===== src/rtl/adder_pkg.sv =====
// Shared definitions for the digit-serial adder.
//   state_e    : FSM encoding (IDLE, RUN)
//   ndig_f     : number of DIGIT-wide steps in a WIDTH-bit addition
//   cnt_w_f    : digit counter width, $clog2(NDIG) but never below 1
//   cfg_ok_f   : legality of a WIDTH/DIGIT pair (WIDTH a multiple of DIGIT)
package adder_pkg;

  typedef enum logic {
    IDLE = 1'b0,
    RUN  = 1'b1
  } state_e;

  function automatic int ndig_f(input int w, input int d);
    return w / d;
  endfunction

  function automatic int cnt_w_f(input int w, input int d);
    int n;
    n = w / d;
    return (n <= 1) ? 1 : $clog2(n);
  endfunction

  function automatic bit cfg_ok_f(input int w, input int d);
    return (d > 0) && (w >= d) && ((w % d) == 0);
  endfunction

endpackage


===== src/rtl/adder_digit.sv =====
// Combinational DIGIT-bit ripple-carry slice.
//   a_i, b_i : DIGIT-bit addends
//   cin_i    : carry in
//   sum_o    : DIGIT-bit sum
//   cout_o   : carry out of the top bit
module adder_digit
  import adder_pkg::*;
#(
  parameter int DIGIT = 4
) (
  input  logic [DIGIT-1:0] a_i,
  input  logic [DIGIT-1:0] b_i,
  input  logic             cin_i,
  output logic [DIGIT-1:0] sum_o,
  output logic             cout_o
);

  logic [DIGIT:0] c;

  assign c[0] = cin_i;

  for (genvar i = 0; i < DIGIT; i++) begin : g_bit
    assign sum_o[i] = a_i[i] ^ b_i[i] ^ c[i];
    assign c[i+1]   = (a_i[i] & b_i[i]) | (c[i] & (a_i[i] ^ b_i[i]));
  end

  assign cout_o = c[DIGIT];

endmodule


===== src/rtl/adder_serial_param.sv =====
// Digit-serial WIDTH-bit adder: one DIGIT-bit slice reused NDIG times.
//   clk_i, rst_ni : clock, asynchronous active-low reset
//   start_i       : request, taken only while idle
//   a_i, b_i      : operands, latched on an accepted start
//   cin_i         : carry in, latched on an accepted start
//   busy_o        : operation in flight
//   done_o        : one-cycle completion pulse
//   sum_o         : result, held until the next completion
//   cout_o        : unsigned carry out of bit WIDTH-1
//   ovf_o         : two's-complement overflow
// Latency is NDIG cycles from the accepting edge; all outputs are registered.
module adder_serial_param
  import adder_pkg::*;
#(
  parameter int WIDTH = 16,
  parameter int DIGIT = 4
) (
  input  logic             clk_i,
  input  logic             rst_ni,
  input  logic             start_i,
  input  logic [WIDTH-1:0] a_i,
  input  logic [WIDTH-1:0] b_i,
  input  logic             cin_i,
  output logic             busy_o,
  output logic             done_o,
  output logic [WIDTH-1:0] sum_o,
  output logic             cout_o,
  output logic             ovf_o
);

  localparam int             NDIG = ndig_f(WIDTH, DIGIT);
  localparam int             CW   = cnt_w_f(WIDTH, DIGIT);
  localparam logic [CW-1:0]  LAST = CW'(NDIG - 1);

  if (!cfg_ok_f(WIDTH, DIGIT)) begin : g_bad_cfg
    $error("adder_serial_param: WIDTH must be a non-zero multiple of DIGIT");
  end

  state_e           state_q;
  logic [CW-1:0]    cnt_q;
  logic [WIDTH-1:0] a_q, b_q, sum_sh_q;
  logic             carry_q;
  // Operand sign bits are kept aside because the operand registers
  // shift them away before the overflow decision is made.
  logic             a_msb_q, b_msb_q;
  logic             busy_q, done_q, cout_q, ovf_q;
  logic [WIDTH-1:0] sum_q;

  logic [DIGIT-1:0] dig_sum;
  logic             dig_cout;
  logic [WIDTH-1:0] a_sh_d, b_sh_d, sum_sh_d;
  logic             ovf_d;

  adder_digit #(.DIGIT(DIGIT)) u_digit (
    .a_i   (a_q[DIGIT-1:0]),
    .b_i   (b_q[DIGIT-1:0]),
    .cin_i (carry_q),
    .sum_o (dig_sum),
    .cout_o(dig_cout)
  );

  // Low digit is consumed each step; the new sum digit enters at the top so
  // that after NDIG steps the LSB digit has walked down to bit 0.
  if (NDIG == 1) begin : g_single
    assign sum_sh_d = dig_sum;
    assign a_sh_d   = '0;
    assign b_sh_d   = '0;
  end else begin : g_multi
    assign sum_sh_d = {dig_sum, sum_sh_q[WIDTH-1:DIGIT]};
    assign a_sh_d   = {{DIGIT{1'b0}}, a_q[WIDTH-1:DIGIT]};
    assign b_sh_d   = {{DIGIT{1'b0}}, b_q[WIDTH-1:DIGIT]};
  end

  // Only meaningful on the final step, when sum_sh_d holds the full result.
  assign ovf_d = (a_msb_q == b_msb_q) && (sum_sh_d[WIDTH-1] != a_msb_q);

  always_ff @(posedge clk_i or negedge rst_ni) begin
    if (!rst_ni) begin
      state_q  <= IDLE;
      cnt_q    <= '0;
      a_q      <= '0;
      b_q      <= '0;
      sum_sh_q <= '0;
      carry_q  <= 1'b0;
      a_msb_q  <= 1'b0;
      b_msb_q  <= 1'b0;
      busy_q   <= 1'b0;
      done_q   <= 1'b0;
      sum_q    <= '0;
      cout_q   <= 1'b0;
      ovf_q    <= 1'b0;
    end else begin
      done_q <= 1'b0;
      case (state_q)
        IDLE: begin
          if (start_i) begin
            a_q     <= a_i;
            b_q     <= b_i;
            carry_q <= cin_i;
            a_msb_q <= a_i[WIDTH-1];
            b_msb_q <= b_i[WIDTH-1];
            cnt_q   <= '0;
            busy_q  <= 1'b1;
            state_q <= RUN;
          end
        end
        RUN: begin
          a_q      <= a_sh_d;
          b_q      <= b_sh_d;
          carry_q  <= dig_cout;
          sum_sh_q <= sum_sh_d;
          cnt_q    <= cnt_q + 1'b1;
          if (cnt_q == LAST) begin
            state_q <= IDLE;
            busy_q  <= 1'b0;
            done_q  <= 1'b1;
            sum_q   <= sum_sh_d;
            cout_q  <= dig_cout;
            ovf_q   <= ovf_d;
          end
        end
        default: state_q <= IDLE;
      endcase
    end
  end

  assign busy_o = busy_q;
  assign done_o = done_q;
  assign sum_o  = sum_q;
  assign cout_o = cout_q;
  assign ovf_o  = ovf_q;

endmodule


===== config.mk =====
export PLATFORM = ihp-sg13g2
export DESIGN_NAME = adder_serial_param
export DESIGN_NICKNAME = d
export VERILOG_FILES = /design/src/rtl/adder_pkg.sv /design/src/rtl/adder_digit.sv /design/src/rtl/adder_serial_param.sv
export SDC_FILE = /design/constraint.sdc
export NUM_CORES = 1
export LEC_CHECK = 0
export BUFFER_PORTS_ARGS = -buffer_cell sg13g2_buf_1
export CORE_MARGIN = 20
export CORE_UTILIZATION = 55
export DETAILED_ROUTE_END_ITERATION = 6
export PLACE_DENSITY = 0.84
export SLEW_MARGIN = 20
export SYNTH_ARGS = -nofsm -noshare
export SYNTH_HDL_FRONTEND = slang
export SYNTH_SLANG_ARGS = --single-unit

===== constraint.sdc =====
create_clock -name clk_i -period 1.3 [get_ports clk_i]
set_input_delay 0.065 -clock clk_i [delete_from_list [all_inputs] [get_ports clk_i]]
set_output_delay 0.065 -clock clk_i [all_outputs]
set_load 0.03 [all_outputs]

===== ihp-sg13g2_excerpts/config.mk =====
# Excerpt of ihp-sg13g2/config.mk
# The design's config.mk overrides what is set with ?=.
export DONT_USE_CELLS += \
sg13g2_lgcp_1 \
sg13g2_sighold \
sg13g2_slgcp_1 \
sg13g2_dfrbp_2
export CORE_MARGIN ?= 17.5
export PLACE_DENSITY ?= 0.65
export MIN_ROUTING_LAYER    ?= Metal2
export MAX_ROUTING_LAYER    ?= Metal5

===== ihp-sg13g2_excerpts/tech.lef =====
# Excerpt of ihp-sg13g2/lef/sg13g2_tech.lef
LAYER Metal1
  TYPE ROUTING ;
  DIRECTION HORIZONTAL ;
  PITCH 0.42 ;
  WIDTH 0.16 ;
END Metal1
LAYER Metal2
  TYPE ROUTING ;
  DIRECTION VERTICAL ;
  PITCH 0.48 ;
  WIDTH 0.20 ;
END Metal2
LAYER Metal3
  TYPE ROUTING ;
  DIRECTION HORIZONTAL ;
  PITCH 0.42 ;
  WIDTH 0.20 ;
END Metal3
LAYER Metal4
  TYPE ROUTING ;
  DIRECTION VERTICAL ;
  PITCH 0.48 ;
  WIDTH 0.20 ;
END Metal4
LAYER Metal5
  TYPE ROUTING ;
  DIRECTION HORIZONTAL ;
  PITCH 0.42 ;
  WIDTH 0.20 ;
END Metal5
# Excerpt of ihp-sg13g2/lef/sg13g2_stdcell.lef
SITE CoreSite
  CLASS CORE ;
  SIZE 0.48 BY 3.78 ;
END CoreSite

===== ihp-sg13g2_excerpts/setRC.tcl =====
# Excerpt of ihp-sg13g2/setRC.tcl
# Resistance in kohm and capacitance in pF, per um of wire. Final timing uses extracted values instead.
set_layer_rc -layer Metal2 -resistance 2.53519E-03 -capacitance 1.69121E-04
set_layer_rc -layer Metal3 -resistance 1.54329E-03 -capacitance 1.82832E-04
set_layer_rc -layer Metal4 -resistance 6.31424E-04 -capacitance 1.66454E-04
set_layer_rc -layer Metal5 -resistance 6.84051E-04 -capacitance 8.57431E-05
set_wire_rc -signal -resistance 2.07259E-03 -capacitance 1.73072E-04
set_wire_rc -clock -resistance 2.48603E-03 -capacitance 1.44812E-04

===== ihp-sg13g2_excerpts/cells.lib =====
/* Parts of the Liberty data used for synthesis and timing (excerpt, values as in the source).
   Cells: for some kinds of gate, the type with the most total area after synthesis of the first
   run. It also covers part of the worst setup path after layout of the first run. Some of that
   path's arcs have their delay table, with only the index points near the path's slews and loads.
   Where several tables fit an arc's edges, the slowest sets its delay; tables that set no delay on
   this path are left out. The other tables are samples, cut to their first index points. Everything
   else is left out. */
/* ihp-sg13g2/lib/sg13g2_stdcell_typ_1p20V_25C.lib */
library (sg13g2_stdcell_typ_1p20V_25C) {
  delay_model : table_lookup;
  capacitive_load_unit (1,pf);
  leakage_power_unit : "1pW";
  time_unit : "1ns";
  voltage_unit : "1V";
  input_threshold_pct_fall : 50;
  input_threshold_pct_rise : 50;
  nom_temperature : 25;
  nom_voltage : 1.2;
  output_threshold_pct_fall : 50;
  output_threshold_pct_rise : 50;
  slew_lower_threshold_pct_fall : 20;
  slew_lower_threshold_pct_rise : 20;
  slew_upper_threshold_pct_fall : 80;
  slew_upper_threshold_pct_rise : 80;
  operating_conditions (sg13g2_stdcell_typ_1p20V_25C) {
    process : 1;
    temperature : 25;
    voltage : 1.2;
  }
  power_lut_template (POWER_7x7ds1) {
    variable_1 : input_transition_time;
    variable_2 : total_output_net_capacitance;
  }
  lu_table_template (TIMING_DELAY_7x7ds1) {
    variable_1 : input_net_transition;
    variable_2 : total_output_net_capacitance;
  }
  power_lut_template (passive_POWER_7x1ds1) {
    variable_1 : input_transition_time;
  }
  cell (sg13g2_a21o_1) {
    area : 12.7008;
    pin (X) {
      direction : "output";
      function : "((A1*A2)+B1)";
      max_capacitance : 0.3;
      timing () {
        related_pin : "A2";
        timing_sense : positive_unate;
        timing_type : combinational;
        when : "!B1";
        cell_rise (TIMING_DELAY_7x7ds1) {
          index_1 ("0.174, 0.3294");
          index_2 ("0.001, 0.0234");
          values ( \
            "0.142171, 0.214277", \
            "0.17877, 0.252846" \
          );
        }
      }
    }
    pin (A1) {
      direction : "input";
      capacitance : 0.00271758;
    }
    pin (A2) {
      direction : "input";
      capacitance : 0.00280734;
    }
    pin (B1) {
      direction : "input";
      capacitance : 0.00263163;
    }
  }
  cell (sg13g2_a21oi_1) {
    area : 9.072;
    cell_leakage_power : 114.477;
    pin (Y) {
      direction : "output";
      function : "!((A1*A2)+B1)";
      max_capacitance : 0.3;
    }
    pin (A1) {
      direction : "input";
      capacitance : 0.00301392;
    }
    pin (A2) {
      direction : "input";
      capacitance : 0.00304949;
    }
    pin (B1) {
      direction : "input";
      capacitance : 0.00287829;
    }
  }
  cell (sg13g2_a22oi_1) {
    area : 10.8486;
    pin (Y) {
      direction : "output";
      function : "!((A1*A2)+(B1*B2))";
      max_capacitance : 0.3;
      timing () {
        related_pin : "B1";
        timing_sense : negative_unate;
        timing_type : combinational;
        when : "(A1 * !A2)";
        cell_fall (TIMING_DELAY_7x7ds1) {
          index_1 ("0.0186, 0.0966, 0.174");
          index_2 ("0.001, 0.0234");
          values ( \
            "0.0392895, 0.132523", \
            "0.0650739, 0.169775", \
            "0.0807496, 0.201356" \
          );
        }
      }
    }
    pin (A1) {
      direction : "input";
      capacitance : 0.00310361;
    }
    pin (A2) {
      direction : "input";
      capacitance : 0.00309569;
    }
    pin (B1) {
      direction : "input";
      capacitance : 0.00303787;
    }
    pin (B2) {
      direction : "input";
      capacitance : 0.00301539;
    }
  }
  cell (sg13g2_dfrbpq_1) {
    area : 48.9888;
    cell_leakage_power : 510.516;
    pin (Q) {
      direction : "output";
      function : "IQ";
      max_capacitance : 0.3;
      timing () {
        related_pin : "CLK";
        timing_sense : non_unate;
        timing_type : rising_edge;
        cell_fall (TIMING_DELAY_7x7ds1) {
          index_1 ("0.0186, 0.0966");
          index_2 ("0.001, 0.0234");
          values ( \
            "0.154285, 0.209118", \
            "0.191894, 0.246853" \
          );
        }
      }
    }
    pin (CLK) {
      direction : "input";
      capacitance : 0.00276968;
      internal_power () {
        rise_power (passive_POWER_7x1ds1) {
          index_1 ("0.0186, 0.0966");
          values ( \
            "0.0110468, 0.0106605" \
          );
        }
      }
    }
    pin (D) {
      direction : "input";
      capacitance : 0.00141962;
    }
    pin (RESET_B) {
      direction : "input";
      capacitance : 0.00508666;
    }
    ff (IQ,IQN) {
      clear : "RESET_B'";
      clocked_on : "CLK";
      next_state : "D";
    }
  }
  cell (sg13g2_mux2_1) {
    area : 18.144;
    cell_leakage_power : 246.339;
    pin (X) {
      direction : "output";
      function : "(!S*A0)+(S*A1)";
      max_capacitance : 0.3;
      timing () {
        related_pin : "A1";
        timing_sense : positive_unate;
        timing_type : combinational;
        cell_fall (TIMING_DELAY_7x7ds1) {
          index_1 ("0.0186, 0.0966");
          index_2 ("0.001, 0.0234, 0.039");
          values ( \
            "0.0969935, 0.171768, 0.209285", \
            "0.128675, 0.204437, 0.242149" \
          );
        }
      }
      timing () {
        related_pin : "S";
        timing_sense : negative_unate;
        timing_type : combinational;
        when : "(A0 * !A1)";
        cell_fall (TIMING_DELAY_7x7ds1) {
          index_1 ("0.0966, 0.174, 0.3294");
          index_2 ("0.001, 0.0234, 0.039");
          values ( \
            "0.171992, 0.237997, 0.274246", \
            "0.193266, 0.259153, 0.295551", \
            "0.223782, 0.289763, 0.326061" \
          );
        }
      }
      internal_power () {
        related_pin : "S";
        rise_power (POWER_7x7ds1) {
          index_1 ("0.0186, 0.0966, 0.174");
          index_2 ("0.001, 0.0234, 0.039");
          values ( \
            "0.00907677, 0.00945737, 0.00948487", \
            "0.00898543, 0.00934673, 0.00940513", \
            "0.00895423, 0.00924473, 0.00930633" \
          );
        }
      }
    }
    pin (A0) {
      direction : "input";
      capacitance : 0.00278055;
    }
    pin (A1) {
      direction : "input";
      capacitance : 0.00288461;
    }
    pin (S) {
      direction : "input";
      capacitance : 0.00505031;
    }
  }
  cell (sg13g2_nand2_1) {
    area : 7.2576;
    cell_leakage_power : 81.2456;
    pin (Y) {
      direction : "output";
      function : "!(A*B)";
      max_capacitance : 0.3;
    }
    pin (A) {
      direction : "input";
      capacitance : 0.00288593;
    }
    pin (B) {
      direction : "input";
      capacitance : 0.00297812;
    }
  }
  cell (sg13g2_o21ai_1) {
    area : 9.072;
    cell_leakage_power : 126.64;
    pin (Y) {
      direction : "output";
      function : "!((A1+A2)*B1)";
      max_capacitance : 0.3;
      timing () {
        related_pin : "A1";
        timing_sense : negative_unate;
        timing_type : combinational;
        cell_rise (TIMING_DELAY_7x7ds1) {
          index_1 ("0.0186, 0.0966, 0.174");
          index_2 ("0.001, 0.0234");
          values ( \
            "0.0668415, 0.223627", \
            "0.0953483, 0.256032", \
            "0.113884, 0.283765" \
          );
        }
      }
    }
    pin (A1) {
      direction : "input";
      capacitance : 0.00337155;
    }
    pin (A2) {
      direction : "input";
      capacitance : 0.0033406;
    }
    pin (B1) {
      direction : "input";
      capacitance : 0.00320963;
    }
  }
  cell (sg13g2_xnor2_1) {
    area : 14.5152;
    pin (Y) {
      direction : "output";
      function : "!(A^B)";
      max_capacitance : 0.3;
      timing () {
        related_pin : "B";
        timing_sense : non_unate;
        timing_type : combinational;
        cell_rise (TIMING_DELAY_7x7ds1) {
          index_1 ("0.0186, 0.0966, 0.174");
          index_2 ("0.001, 0.0234, 0.039");
          values ( \
            "0.04714, 0.18021, 0.270233", \
            "0.0754391, 0.216223, 0.306536", \
            "0.0931871, 0.250497, 0.341779" \
          );
        }
      }
    }
    pin (A) {
      direction : "input";
      capacitance : 0.00562179;
    }
    pin (B) {
      direction : "input";
      capacitance : 0.00508831;
    }
  }
}

== Word level (Yosys, flattened, before mapping) ==
Cells that the tools add are included.
Operators by class
  $add $sub $neg: 1
  equality and inequality tests: 5
  multiplexer cells: 16
  bitwise gates (word level): 21
  reduce and logical (&&, ||, !) cells: 4
Operators with widths (count)
  case mux 16 bit (2 select lines): 2
  2-to-1 mux 16 bit: 2
  bitwise AND 1 bit: 8
  XOR 1 bit: 8
  2-to-1 mux 1 bit: 7
  case mux 1 bit (2 select lines): 3
  AND reduction 2 bit: 3
  OR 1 bit: 4
  case mux 2 bit (2 select lines): 1
  adder 2 x 1 -> 2 bit (second input constant): 1
  equality test 2 bit (second input constant): 1
  2-to-1 mux 2 bit: 1
  != test 2 x 1 -> 1 bit (second input constant): 1
  != test 2 bit (second input constant): 1
  equality test 1 bit: 1
  logical AND 1 bit: 1
  != test 1 bit: 1
  inverter 1 bit: 1
Word-level totals
  register bits: 74
  input bits: 36
  word-level logic and storage cells: 60

== Logic depth before layout (Yosys ltp) ==
Gate-level depths: netlist of the first run.
  depth in word-level cells: 10
  depth in mapped cells: 6
  mapped depth without buffers: 6

== Cells and area by module ==
From an unflattened synthesis of the first run, not the netlist that was laid out.
Second synthesis, totals
  cell total of the unflattened synthesis: 285
  area, all modules: 5648.1 um^2
Modules (own cells, without submodules)
  adder_serial_param: instances 1, cells an instance 263, area each 5406.8 um^2, sequential area each 3429.2 um^2
  adder_digit: instances 1, cells an instance 22, area each 241.3 um^2, sequential area each 0.0 um^2

== Least setup slack after synthesis of the first run ==
Ideal clock, no wire load.
  path kind: register to register
  start point: reg b_q[0]
  end point: reg ovf_q (netlist: ovf_o)
  arrival time: 974 ps
  path slack: 204 ps
  cell stages (with the launch flop): 7
  path buffers: 0
  path through: dfrbpq_1 -> o21ai_1 -> a21o_1 -> a22oi_1 -> xnor2_1 -> mux2_1 -> mux2_1
On the way
  longest elaborated chain between the ends: 10
Ends and longest elaborated chain
  from (decl): RTL line adder_serial_param.sv:41  | logic [WIDTH-1:0] a_q, b_q, sum_sh_q;
  from (signal assigned): RTL line adder_serial_param.sv:98  | b_q <= b_i;
  from (signal assigned): RTL line adder_serial_param.sv:109  | b_q <= b_sh_d;
  XOR 1 bit: RTL line adder_digit.sv:24  | assign c[i+1] = (a_i[i] & b_i[i]) | (c[i] & (a_i[i] ^ b_i[i]));
  bitwise AND 1 bit: RTL line adder_digit.sv:24
  OR 1 bit *: RTL line adder_digit.sv:24
  bitwise AND 1 bit *: RTL line adder_digit.sv:24
  OR 1 bit *: RTL line adder_digit.sv:24
  bitwise AND 1 bit *: RTL line adder_digit.sv:24
  OR 1 bit *: RTL line adder_digit.sv:24
  XOR 1 bit *: RTL line adder_digit.sv:23  | assign sum_o[i] = a_i[i] ^ b_i[i] ^ c[i];
  != test 1 bit *: RTL line adder_serial_param.sv:75  | assign ovf_d = (a_msb_q == b_msb_q) && (sum_sh_d[WIDTH-1] != a_msb_q);
  logical AND 1 bit *: RTL line adder_serial_param.sv:75
  to (signal assigned): RTL line adder_serial_param.sv:119  | ovf_q <= ovf_d;
  to (decl): RTL line adder_serial_param.sv:46  | logic busy_q, done_q, cout_q, ovf_q;
Every way passes the cells marked *; elsewhere a longest branch is shown, timed or not.
A chain may end at the register's enable or synchronous reset.

== Final worst setup path of the first run ==
  start point: reg carry_q
  end point: reg ovf_q (netlist: ovf_o)
On the way
  longest elaborated chain between the ends: 9
Ends and longest elaborated chain
  from (decl): RTL line adder_serial_param.sv:42  | logic carry_q;
  from (signal assigned): RTL line adder_serial_param.sv:99  | carry_q <= cin_i;
  from (signal assigned): RTL line adder_serial_param.sv:110  | carry_q <= dig_cout;
  bitwise AND 1 bit: RTL line adder_digit.sv:24
  OR 1 bit: RTL line adder_digit.sv:24
  bitwise AND 1 bit: RTL line adder_digit.sv:24
  OR 1 bit: RTL line adder_digit.sv:24
  bitwise AND 1 bit: RTL line adder_digit.sv:24
  OR 1 bit: RTL line adder_digit.sv:24
  XOR 1 bit: RTL line adder_digit.sv:23
  != test 1 bit: RTL line adder_serial_param.sv:75
  logical AND 1 bit: RTL line adder_serial_param.sv:75
No other way between the ends.

== Cells and area after synthesis of the first run, for the excerpt's cell types ==
Cells by type
  dfrbpq_1: count 70, area of all instances 3429.2 um^2
  mux2_1: count 31, area of all instances 562.5 um^2
  a21oi_1: count 36, area of all instances 326.6 um^2
  o21ai_1: count 30, area of all instances 272.2 um^2
  nand2_1: count 35, area of all instances 254.0 um^2
  xnor2_1: count 8, area of all instances 116.1 um^2
  a22oi_1: count 4, area of all instances 43.4 um^2
  a21o_1: count 2, area of all instances 25.4 um^2
  other types (10): count 69, area of all instances 598.8 um^2
  total: count 285, area of all instances 5628.1 um^2

== Cell delays on the worst setup path of the routed design of the first run ==
Extracted parasitics: loads include the wires, and delays are computed at the effective capacitance, not at the whole load.
Launch
  path kind: register to register
  clock arrival at the launching flip-flop: 0.3298 ns
Arcs
  dfrbpq_1: timing arc CLK -> Q, transitions rise -> fall, wire delay to the input 0.0000 ns, input slew 0.0330 ns, output load 0.0212 pF, cell delay 0.2105 ns, output arrival 0.5404 ns
  o21ai_1: timing arc A1 -> Y, transitions fall -> rise, wire delay to the input 0.0002 ns, input slew 0.0727 ns, output load 0.0151 pF, cell delay 0.1873 ns, output arrival 0.7279 ns
  a21o_1: timing arc A2 -> X, transitions rise -> rise, wire delay to the input 0.0001 ns, input slew 0.1860 ns, output load 0.0054 pF, cell delay 0.1590 ns, output arrival 0.8869 ns
  a22oi_1: timing arc B1 -> Y, transitions rise -> fall, wire delay to the input 0.0001 ns, input slew 0.0390 ns, output load 0.0101 pF, cell delay 0.0850 ns, output arrival 0.9720 ns
  xnor2_1: timing arc B -> Y, transitions fall -> rise, wire delay to the input 0.0002 ns, input slew 0.0849 ns, output load 0.0130 pF, cell delay 0.1457 ns, output arrival 1.1179 ns
  mux2_1: timing arc S -> X, transitions rise -> fall, wire delay to the input 0.0000 ns, input slew 0.1463 ns, output load 0.0034 pF, cell delay 0.1928 ns, output arrival 1.3107 ns
  mux2_1: timing arc A1 -> X, transitions fall -> fall, wire delay to the input 0.0000 ns, input slew 0.0361 ns, output load 0.0017 pF, cell delay 0.1066 ns, output arrival 1.4173 ns
End of the path
  arrival time: 1.4173 ns
  data required time: 1.5119 ns
  path slack: 0.0946 ns

==> reports/metrics.cfg, run 1 <==
[critical_path]
reg2reg_from = carry_q
worstPathCellList = o21ai_1 > a21o_1 > a22oi_1 > xnor2_1 > mux2_1 > mux2_1
start_kind = flop
startpoint = carry_q
path_buf_inv = 0
end_kind = flop
max_stage_delay_ns = 0.21
regToRegSetupSlack_ns = 0.09
arrival_ns = 1.42
worstPathMaxFanout = 5
crit_required_ns = 1.51
path_class = flop to flop
crit_slowest_cell = dfrbpq_1
critPathTopFamily = compound AO/OA/AOI/OAI gates
critPathMostFrequentCell = mux2_1

[power]
p_per_area_nw_per_um2 = 1090
finalPower_mw = 7.90
vdd_drop_max_uv = 7660
leakage_nw = 224

[cts]
clkTransAtPathRegs_ns = 0.03
numCtsBuffers = 17
root_buffer = buf_4
clock_latency_ns = 0.33
clock_path_buffers = 2
cts_sinks = 70
tritoncts = built
cts_resized = 0
htree_levels = 4

[final_layout]
regArea_um2 = 3430
multi_input_area_um2 = 2040
final_cell_mix = 94 x buf_1, 70 x dfrbpq_1, 36 x a21oi_1
nFillCells = 411
diodes = 0
final_core_util = 0.729
nets = 452
areaGrowthSynthToFinish_pct = 28.3
final_common_cell = buf_1
layout-drive-gt1-share = 0.0542

[run_status]
violations = fanout limit
status = finished with violations

[detailed_routing]
dr_wl_metal3_um = 4040
first_pass_iters = 4
routed-wl-metal4_um = 351
drcViolationCount = 0
wl_um = 9850
num_vias = 2360
vias_per_cell = 5.57
wl_per_cell_um = 23.2
drtAntennaViolNets = 0
drt_iter0_markers = 94
drt-metal2-wl_um = 5450

[global_routing]
first_global_vias = 2472
antenna_found_initial = 0
track_usage = 0.0709
grt_max_degree = 17
grt_pass1_wl_um = 15500
grt_overflow_total = 0

[floorplan]
ios = 56
taps = 0
initial_utilization = 0.568
dieArea_um2 = 19900
die_h_um = 141
rows = 26
die_w_um = 141
core_area_um2 = 9910

[timing]
slew_headroom = 0.907
slew_violations = 0
final_hold_viol_count = 0
drv_fanout = 1
max_freq_mhz = 830
finalCritPeriodShare = 0.927
fin_ws_ns = 0.0946
skew_ns = 0.00868
hold_ws_ns = 0.0607
totalNegativeSetupSlack_ns = 0
finalSetupViolations = 0
period_minus_slack_ns = 1.21
worst_pin_slew_ns = 0.234

[hold_path]
min_path_type = input pin to asynchronous set/reset pin

[logic_synthesis]
synth.distinct_cells = 18
syn-num-nets = 321
synth_seq_cells = 70
yosysWarnings = 1
ys.flop_type = dfrbpq_1
synth_top_area_share = 0.609
syn_avg_cell_area_um2 = 19.7
syn_area_um2 = 5630
synth_cells = 285
ys_top_cells_by_area = dfrbpq_1 61%, mux2_1 10%, a21oi_1 5.8%, o21ai_1 4.8%, nand2_1 4.5%
seq_area_frac_synth = 0.609
synth.largest_area_cell = dfrbpq_1

[placement]
pre_cts_ws_ns = 0.0768
gp_routability_congestion = 0.513
port_buffers = 55
hpwlAfterDp_um = 7160

[run]
max-cap-violations = 0

-- stage by stage --
stage               area [um^2]  std cells
finish                     7220        424
global placement           6230        363
floorplan                  5630        285
detailed placement         6230        363
CTS                        7220        423
global route               7220        424
-- flip-flops by register name, summed over array words and instances (netlist names) --
name      flops
sum_o        16
sum_sh_q     12
a_msb_q       1
b_q          16
b_msb_q       1
ovf_o         1
carry_q       1
cnt_q         2
busy_o        1
cout_o        1
done_o        1
state_q       1
a_q          16
-- cell families after synthesis --
kind of cell              Yosys count  synth area share
xor gates and xnor gates            9            0.0232
muxes                              33             0.107
buffers and inverters              23            0.0284
AOI/OAI and AO/OA                  72             0.119
and+or+nand+nor                    78             0.113
DFF                                70             0.609
-- cell type report --
| cell class | count | share of cell area |
|---|---|---|
| multi-input cells | 192 | 0.282 |
| clock inverters | 10 | 0.00754 |
| repair buffers | 131 | 0.178 |
| clock buffers | 17 | 0.0543 |
| flip-flops and latches | 70 | 0.475 |
| inverters | 4 | 0.00301 |
-- cells in the mapped netlist, types with 2 or more instances --
cell type	instances
a21o_1	2
a21oi_1	36
a22oi_1	4
buf_1	19
dfrbpq_1	70
inv_1	4
mux2_1	31
mux2_2	2
nand2_1	35
nand2b_1	11
nor2_1	5
nor2b_1	24
o21ai_1	30
xnor2_1	8
-- worst paths after layout --
check                             to  cells past startpoint
setup / recovery               ovf_o                      6
hold / removal               a_q[13]                      1
setup reg to reg               ovf_o                      6
hold reg to reg               a_q[4]                      2
max in group asynchronous  sum_o[13]                      3
min in group clk_i           a_q[13]                      4
-- routing by layer --
metal | global-route usage | part of all wire
Metal3 | 0.103 | 0.41
Metal2 | 0.190 | 0.55
Metal5 | 0 | 0
Metal4 | 0.00286 | 0.036
-- worst reg2reg max path, stage by stage (launching register included) --
cell and delay [ns]:
dfrbpq_1 0.21, o21ai_1 0.19, a21o_1 0.16, a22oi_1 0.09, xnor2_1 0.15, mux2_1 0.19, mux2_1 0.11
-- what timing repair did --
item / in CTS / in global routing
hold buffers: 33 / 0
setup buffers: 0 / 1
setup endpoints to repair: 0 / 1
endpoints found under the hold margin: 35 / 0
-- power breakdown --
group | total (mW) | switching, mW | internal, mW
clock network | 1.52 | 0.572 | 0.949
registers | 4.44 | 0.361 | 4.08
logic | 1.94 | 0.935 | 1.00
total | 7.90 | 1.87 | 6.03
No activity file was read; power rests on OpenSTA's default activity.
==> run 2: changes to the inputs <==
--- a/config.mk
+++ b/config.mk
@@ -9,7 +9,7 @@
 export CORE_MARGIN = 20
 export CORE_UTILIZATION = 55
 export DETAILED_ROUTE_END_ITERATION = 6
-export PLACE_DENSITY = 0.84
+export PLACE_DENSITY = 0.91
 export SLEW_MARGIN = 20
 export SYNTH_ARGS = -nofsm -noshare
 export SYNTH_HDL_FRONTEND = slang
==> reports/metrics.cfg, run 2 (synthesized netlist as in run 1, its figures left out) <==
[timing]
totalNegativeSetupSlack_ns = 0  ; unchanged
skew_ns = 0.00374  ; -0.00494 ns
finalSetupViolations = 0  ; unchanged
slew_headroom = 0.907  ; about the same
slew_violations = 0  ; unchanged
worst_pin_slew_ns = 0.234  ; +0.000263 ns
final_hold_viol_count = 0  ; unchanged
rsz0062_at_grt = false
drv_fanout = 1  ; unchanged
max_freq_mhz = 822  ; -0.88%
fin_ws_ns = 0.0839  ; -0.0107 ns
period_minus_slack_ns = 1.22  ; +0.0107 ns
finalCritPeriodShare = 0.935  ; +0.00821

[cts]
root_buffer = buf_4
cts_sinks = 70  ; unchanged
numCtsBuffers = 17  ; unchanged
clock_latency_ns = 0.33  ; about the same
htree_levels = 4  ; unchanged
clock_path_buffers = 2  ; unchanged
tritoncts = built
clkTransAtPathRegs_ns = 0.03  ; about the same
cts_setup_buffers = 0  ; unchanged
cts_resized = 0  ; unchanged

[final_layout]
areaGrowthSynthToFinish_pct = 27.2
layout-drive-gt1-share = 0.0552  ; +0.000911
nFillCells = 425  ; +3.4%
diodes = 0  ; unchanged
final_cell_mix = 87 x buf_1, 70 x dfrbpq_1, 36 x a21oi_1
final_common_cell = buf_1
final_cell_area_um2 = 7160  ; -0.90%
nets = 445  ; -1.5%

[critical_path]
start_kind = flop
crit_slowest_cell = dfrbpq_1
critPathMostFrequentCell = mux2_1
path_class = flop to flop
path_buf_inv = 0  ; unchanged
arrival_ns = 1.44  ; +0.02 ns
worstPathCellList = o21ai_1 > a21o_1 > a22oi_1 > xnor2_1 > mux2_1 > mux2_1
max_stage_delay_ns = 0.22  ; about the same
critPathTopFamily = compound AO/OA/AOI/OAI gates
worstPathMaxFanout = 5  ; unchanged
end_kind = flop
crit_required_ns = 1.52  ; about the same

[floorplan]
initial_utilization = 0.568  ; unchanged
dieArea_um2 = 19900  ; unchanged
ios = 56  ; unchanged
die_w_um = 141  ; unchanged
rows = 26  ; unchanged
taps = 0  ; unchanged
core_area_um2 = 9910  ; unchanged
die_h_um = 141  ; unchanged

[run]
max-cap-violations = 0  ; unchanged

[global_routing]
track_usage = 0.0729  ; +0.00200
grt_max_degree = 17  ; unchanged
antenna_found_initial = 0  ; unchanged
grt_pass1_wl_um = 15800  ; +1.9%
grt_overflow_total = 0  ; unchanged
first_global_vias = 2461  ; -0.44%

[detailed_routing]
wl_um = 10100  ; +2.2%
first_pass_iters = 4  ; unchanged
routed-wl-metal4_um = 226  ; -36%
drtAntennaViolNets = 0  ; unchanged
drt_iter0_markers = 145  ; +54%
wl_per_cell_um = 24.1  ; +4.0%
drt-metal2-wl_um = 5720  ; +4.9%
drcViolationCount = 0  ; unchanged
dr_wl_metal3_um = 4120  ; +2.0%
vias_per_cell = 5.71  ; +2.5%
num_vias = 2380  ; +0.85%

[placement]
gp_routability_congestion = 0.518  ; +0.90%
placed_cell_area_um2 = 6170  ; -0.93%
pre_cts_ws_ns = 0.0846  ; +0.00774 ns
hpwlAfterDp_um = 7340  ; +2.5%
port_buffers = 55  ; unchanged

[power]
vdd_drop_max_uv = 20100  ; +160%
p_per_area_nw_per_um2 = 1100  ; +0.56%
leakage_nw = 226  ; +1.2%

[run_status]
violations = fanout limit
status = finished with violations

[hold_path]
min_path_type = input pin to asynchronous set/reset pin

==> run 2: cell count changes in the layout (fill, tap and decap cells not counted), sizes merged <==
| cell | previous run | this run |
|---|---|---|
| buf | 115 | 108 |
==> run 2: power breakdown <==
part / internal (mW) / switching (mW)
Combinational: 0.979 / 0.928
Clock: 0.949 / 0.572
Sequential: 4.08 / 0.361
==> run 2: path summary, 6_finish.rpt <==
check                         from  endpoint  slack, ns  cells after the start
setup / recovery            b_q[0]     ovf_o       0.08                      6
hold / removal              rst_ni  cnt_q[0]       0.05                      1
setup reg to reg            b_q[0]     ovf_o       0.08                      6
hold reg to reg            b_q[10]    b_q[6]       0.28                      2
max in group asynchronous   rst_ni  sum_o[2]       0.88                      3
min in group clk_i         start_i    a_q[5]       0.06                      4
==> run 2: stage by stage <==
stage / total power [mW] / utilization / hold slack [ns] / cells
floorplan: 5.80 / - / 0.162 / 285
global placement: 6.22 / 0.623 / 0.230 / 357
detailed placement: 6.33 / 0.623 / 0.241 / 357
CTS: 7.94 / 0.723 / 0.0572 / 417
global route: 8.23 / 0.723 / 0.0566 / 417
finish: 7.87 / 0.723 / 0.0543 / 417
==> run 2: layout make-up <==
class / count / area, um^2 / share of cell area
timing repair buffer: 124 / 1220 / 0.171
sequential: 70 / 3430 / 0.479
clock inverter: 10 / 54.4 / 0.00760
inverter: 4 / 21.8 / 0.00304
multi-input combinational: 192 / 2040 / 0.285
clock buffer: 17 / 392 / 0.0548
==> run 2: timing repair <==
action                                  4_1_cts  5_1_grt
hold endpoints to repair                     35        0
endpoints found under the setup margin        0        1
hold buffers                                 33        0
==> run 2: layer usage <==
metal | share of wire | GRT usage
Metal2 | 0.57 | 0.200
Metal3 | 0.41 | 0.104
Metal4 | 0.022 | 0
Metal5 | 0 | 0
==> run 3: changes to the inputs <==
--- a/config.mk
+++ b/config.mk
@@ -10,6 +10,7 @@
 export CORE_UTILIZATION = 55
 export DETAILED_ROUTE_END_ITERATION = 6
 export PLACE_DENSITY = 0.91
+export RECOVER_POWER = 25
 export SLEW_MARGIN = 20
 export SYNTH_ARGS = -nofsm -noshare
 export SYNTH_HDL_FRONTEND = slang
==> reports/metrics.cfg, run 3 (synthesized netlist as in run 1, its figures left out) <==
[critical_path]
crit_end = ovf_o
r2r-end = ovf_o
path_class = flop to flop
end_kind = flop
reg2reg_from = carry_q
worstPathMaxFanout = 5  ; unchanged
regToRegSetupSlack_ns = 0.08  ; about the same
arrival_ns = 1.44  ; about the same
ff2ff_path_depth = 6  ; unchanged
start_kind = flop
startpoint = carry_q
crit_required_ns = 1.52  ; about the same

[power]
leakage_nw = 226  ; about the same
clkPwrFrac = 0.193  ; about the same
power_frac_seq = 0.565  ; about the same
internal-power_mw = 6.01  ; about the same
p_per_area_nw_per_um2 = 1100  ; +0.20%
vdd_drop_max_uv = 20100  ; about the same
p_switching_mw = 1.86  ; about the same
finalPower_mw = 7.87  ; about the same
pwr-share-comb = 0.242  ; about the same
swShare = 0.237  ; about the same

[floorplan]
die_h_um = 141  ; unchanged
dieArea_um2 = 19900  ; unchanged
initial_utilization = 0.568  ; unchanged
ios = 56  ; unchanged
rows = 26  ; unchanged
taps = 0  ; unchanged
core_area_um2 = 9910  ; unchanged
die_w_um = 141  ; unchanged

[timing]
finalSetupViolations = 0  ; unchanged
drv_fanout = 1  ; unchanged
skew_ns = 0.00371  ; -0.0000312 ns
totalNegativeSetupSlack_ns = 0  ; unchanged
max_freq_mhz = 821  ; -0.15%
rsz0062_at_grt = false
slew_headroom = 0.907  ; about the same
finalCritPeriodShare = 0.937  ; +0.00145
worst_pin_slew_ns = 0.234  ; -0.0000892 ns
period_minus_slack_ns = 1.22  ; +0.00188 ns
slew_violations = 0  ; unchanged
final_hold_viol_count = 0  ; unchanged

[hold_path]
min_path_type = input pin to asynchronous set/reset pin

[cts]
tritoncts = built
root_buffer = buf_4
htree_levels = 4  ; unchanged
clock_path_buffers = 2  ; unchanged
cts_resized = 0  ; unchanged
clock_latency_ns = 0.33  ; about the same
cts_sinks = 70  ; unchanged
clkTransAtPathRegs_ns = 0.03  ; about the same
numCtsBuffers = 17  ; unchanged

[final_layout]
nets = 445  ; unchanged
layout-drive-gt1-share = 0.0528  ; -0.00240
final_common_cell = buf_1
diodes = 0  ; unchanged
final_cell_mix = 88 x buf_1, 70 x dfrbpq_1, 36 x a21oi_1
nFillCells = 427  ; +0.47%
areaGrowthSynthToFinish_pct = 26.9

[run]
max-cap-violations = 0  ; unchanged

[detailed_routing]
drcViolationCount = 0  ; unchanged
wl_per_cell_um = 24.2  ; +0.21%
drt_iter0_markers = 145  ; unchanged
vias_per_cell = 5.74  ; +0.63%
drtAntennaViolNets = 0  ; unchanged
first_pass_iters = 4  ; unchanged
num_vias = 2395  ; +0.63%
wl_um = 10100  ; +0.21%

[run_status]
status = finished with violations
violations = fanout limit

[placement]
gp_routability_congestion = 0.518  ; unchanged
hpwlAfterDp_um = 7340  ; unchanged
port_buffers = 55  ; unchanged

[global_routing]
grt_overflow_total = 0  ; unchanged
antenna_found_initial = 0  ; unchanged
grt_max_degree = 17  ; unchanged
track_usage = 0.0729  ; unchanged
grt_pass1_wl_um = 15800  ; unchanged
first_global_vias = 2461  ; unchanged

-- run 3: routing by layer --
layer | vias up | track usage | routed length, um
Metal4 | 0 | 0 | 223
Metal5 | - | 0 | 0
Metal2 | 1072 | 0.200 | 5720
Metal1 | 1280 | - | -
Metal3 | 43 | 0.104 | 4140
-- run 3: worst min path at each step --
stage | depth (start not counted) | startpoint | slack, ns | end
after global routing | 1 | rst_ni | 0.03 | cnt_q[0]
final | 1 | rst_ni | 0.03 | cnt_q[0]
after global placement | 3 | b_i[13] | 0.23 | b_q[13]
after detailed placement | 3 | b_i[12] | 0.24 | b_q[12]
after floorplan | 0 | rst_ni | 0.16 | a_msb_q
after CTS | 1 | rst_ni | 0.06 | cnt_q[0]
-- run 3: per-stage QoR --
| step | instances | setup slack, ns | util | hold slack [ns] | area [um^2] |
|---|---|---|---|---|---|
| floorplan | 285 | 0.204 | - | 0.162 | 5630 |
| global placement | 357 | 0.149 | 0.623 | 0.230 | 6170 |
| detailed placement | 357 | 0.0846 | 0.623 | 0.241 | 6170 |
| CTS | 417 | 0.0772 | 0.723 | 0.0572 | 7160 |
| global route | 417 | 0.00440 | 0.721 | 0.0313 | 7140 |
| finish | 417 | 0.0820 | 0.721 | 0.0286 | 7140 |
-- run 3: worst max-delay path: stages, from the launching register on --
cell	delay (ns)
dfrbpq_1	0.22
o21ai_1	0.20
a21o_1	0.16
a22oi_1	0.07
xnor2_1	0.15
mux2_1	0.20
mux2_1	0.11
-- run 3: power by group through the flow --
stage / logic, mW / clock network [mW] / registers [mW]
after global placement: 1.79 / 0 / 4.43
after detailed placement: 1.86 / 0 / 4.47
final: 1.91 / 1.52 / 4.44
after global routing: 2.09 / 1.63 / 4.51
after floorplan: 1.20 / 0 / 4.60
after CTS: 1.93 / 1.55 / 4.45
-- run 3: cell type report --
cell class	instances	area, um^2	area share
Clock inverter	10	54.4	0.00762
Timing Repair Buffer	124	1200	0.169
Sequential cell	70	3430	0.480
Clock buffer	17	392	0.0549
Multi-Input combinational cell	192	2040	0.286
Inverter	4	21.8	0.00305
-- run 3: repair_timing --
item                                   4_1_cts  5_1_grt
endpoints found under the hold margin       35        0
setup buffers                                0        0
hold buffers                                33        0
setup endpoints to repair                    0        1
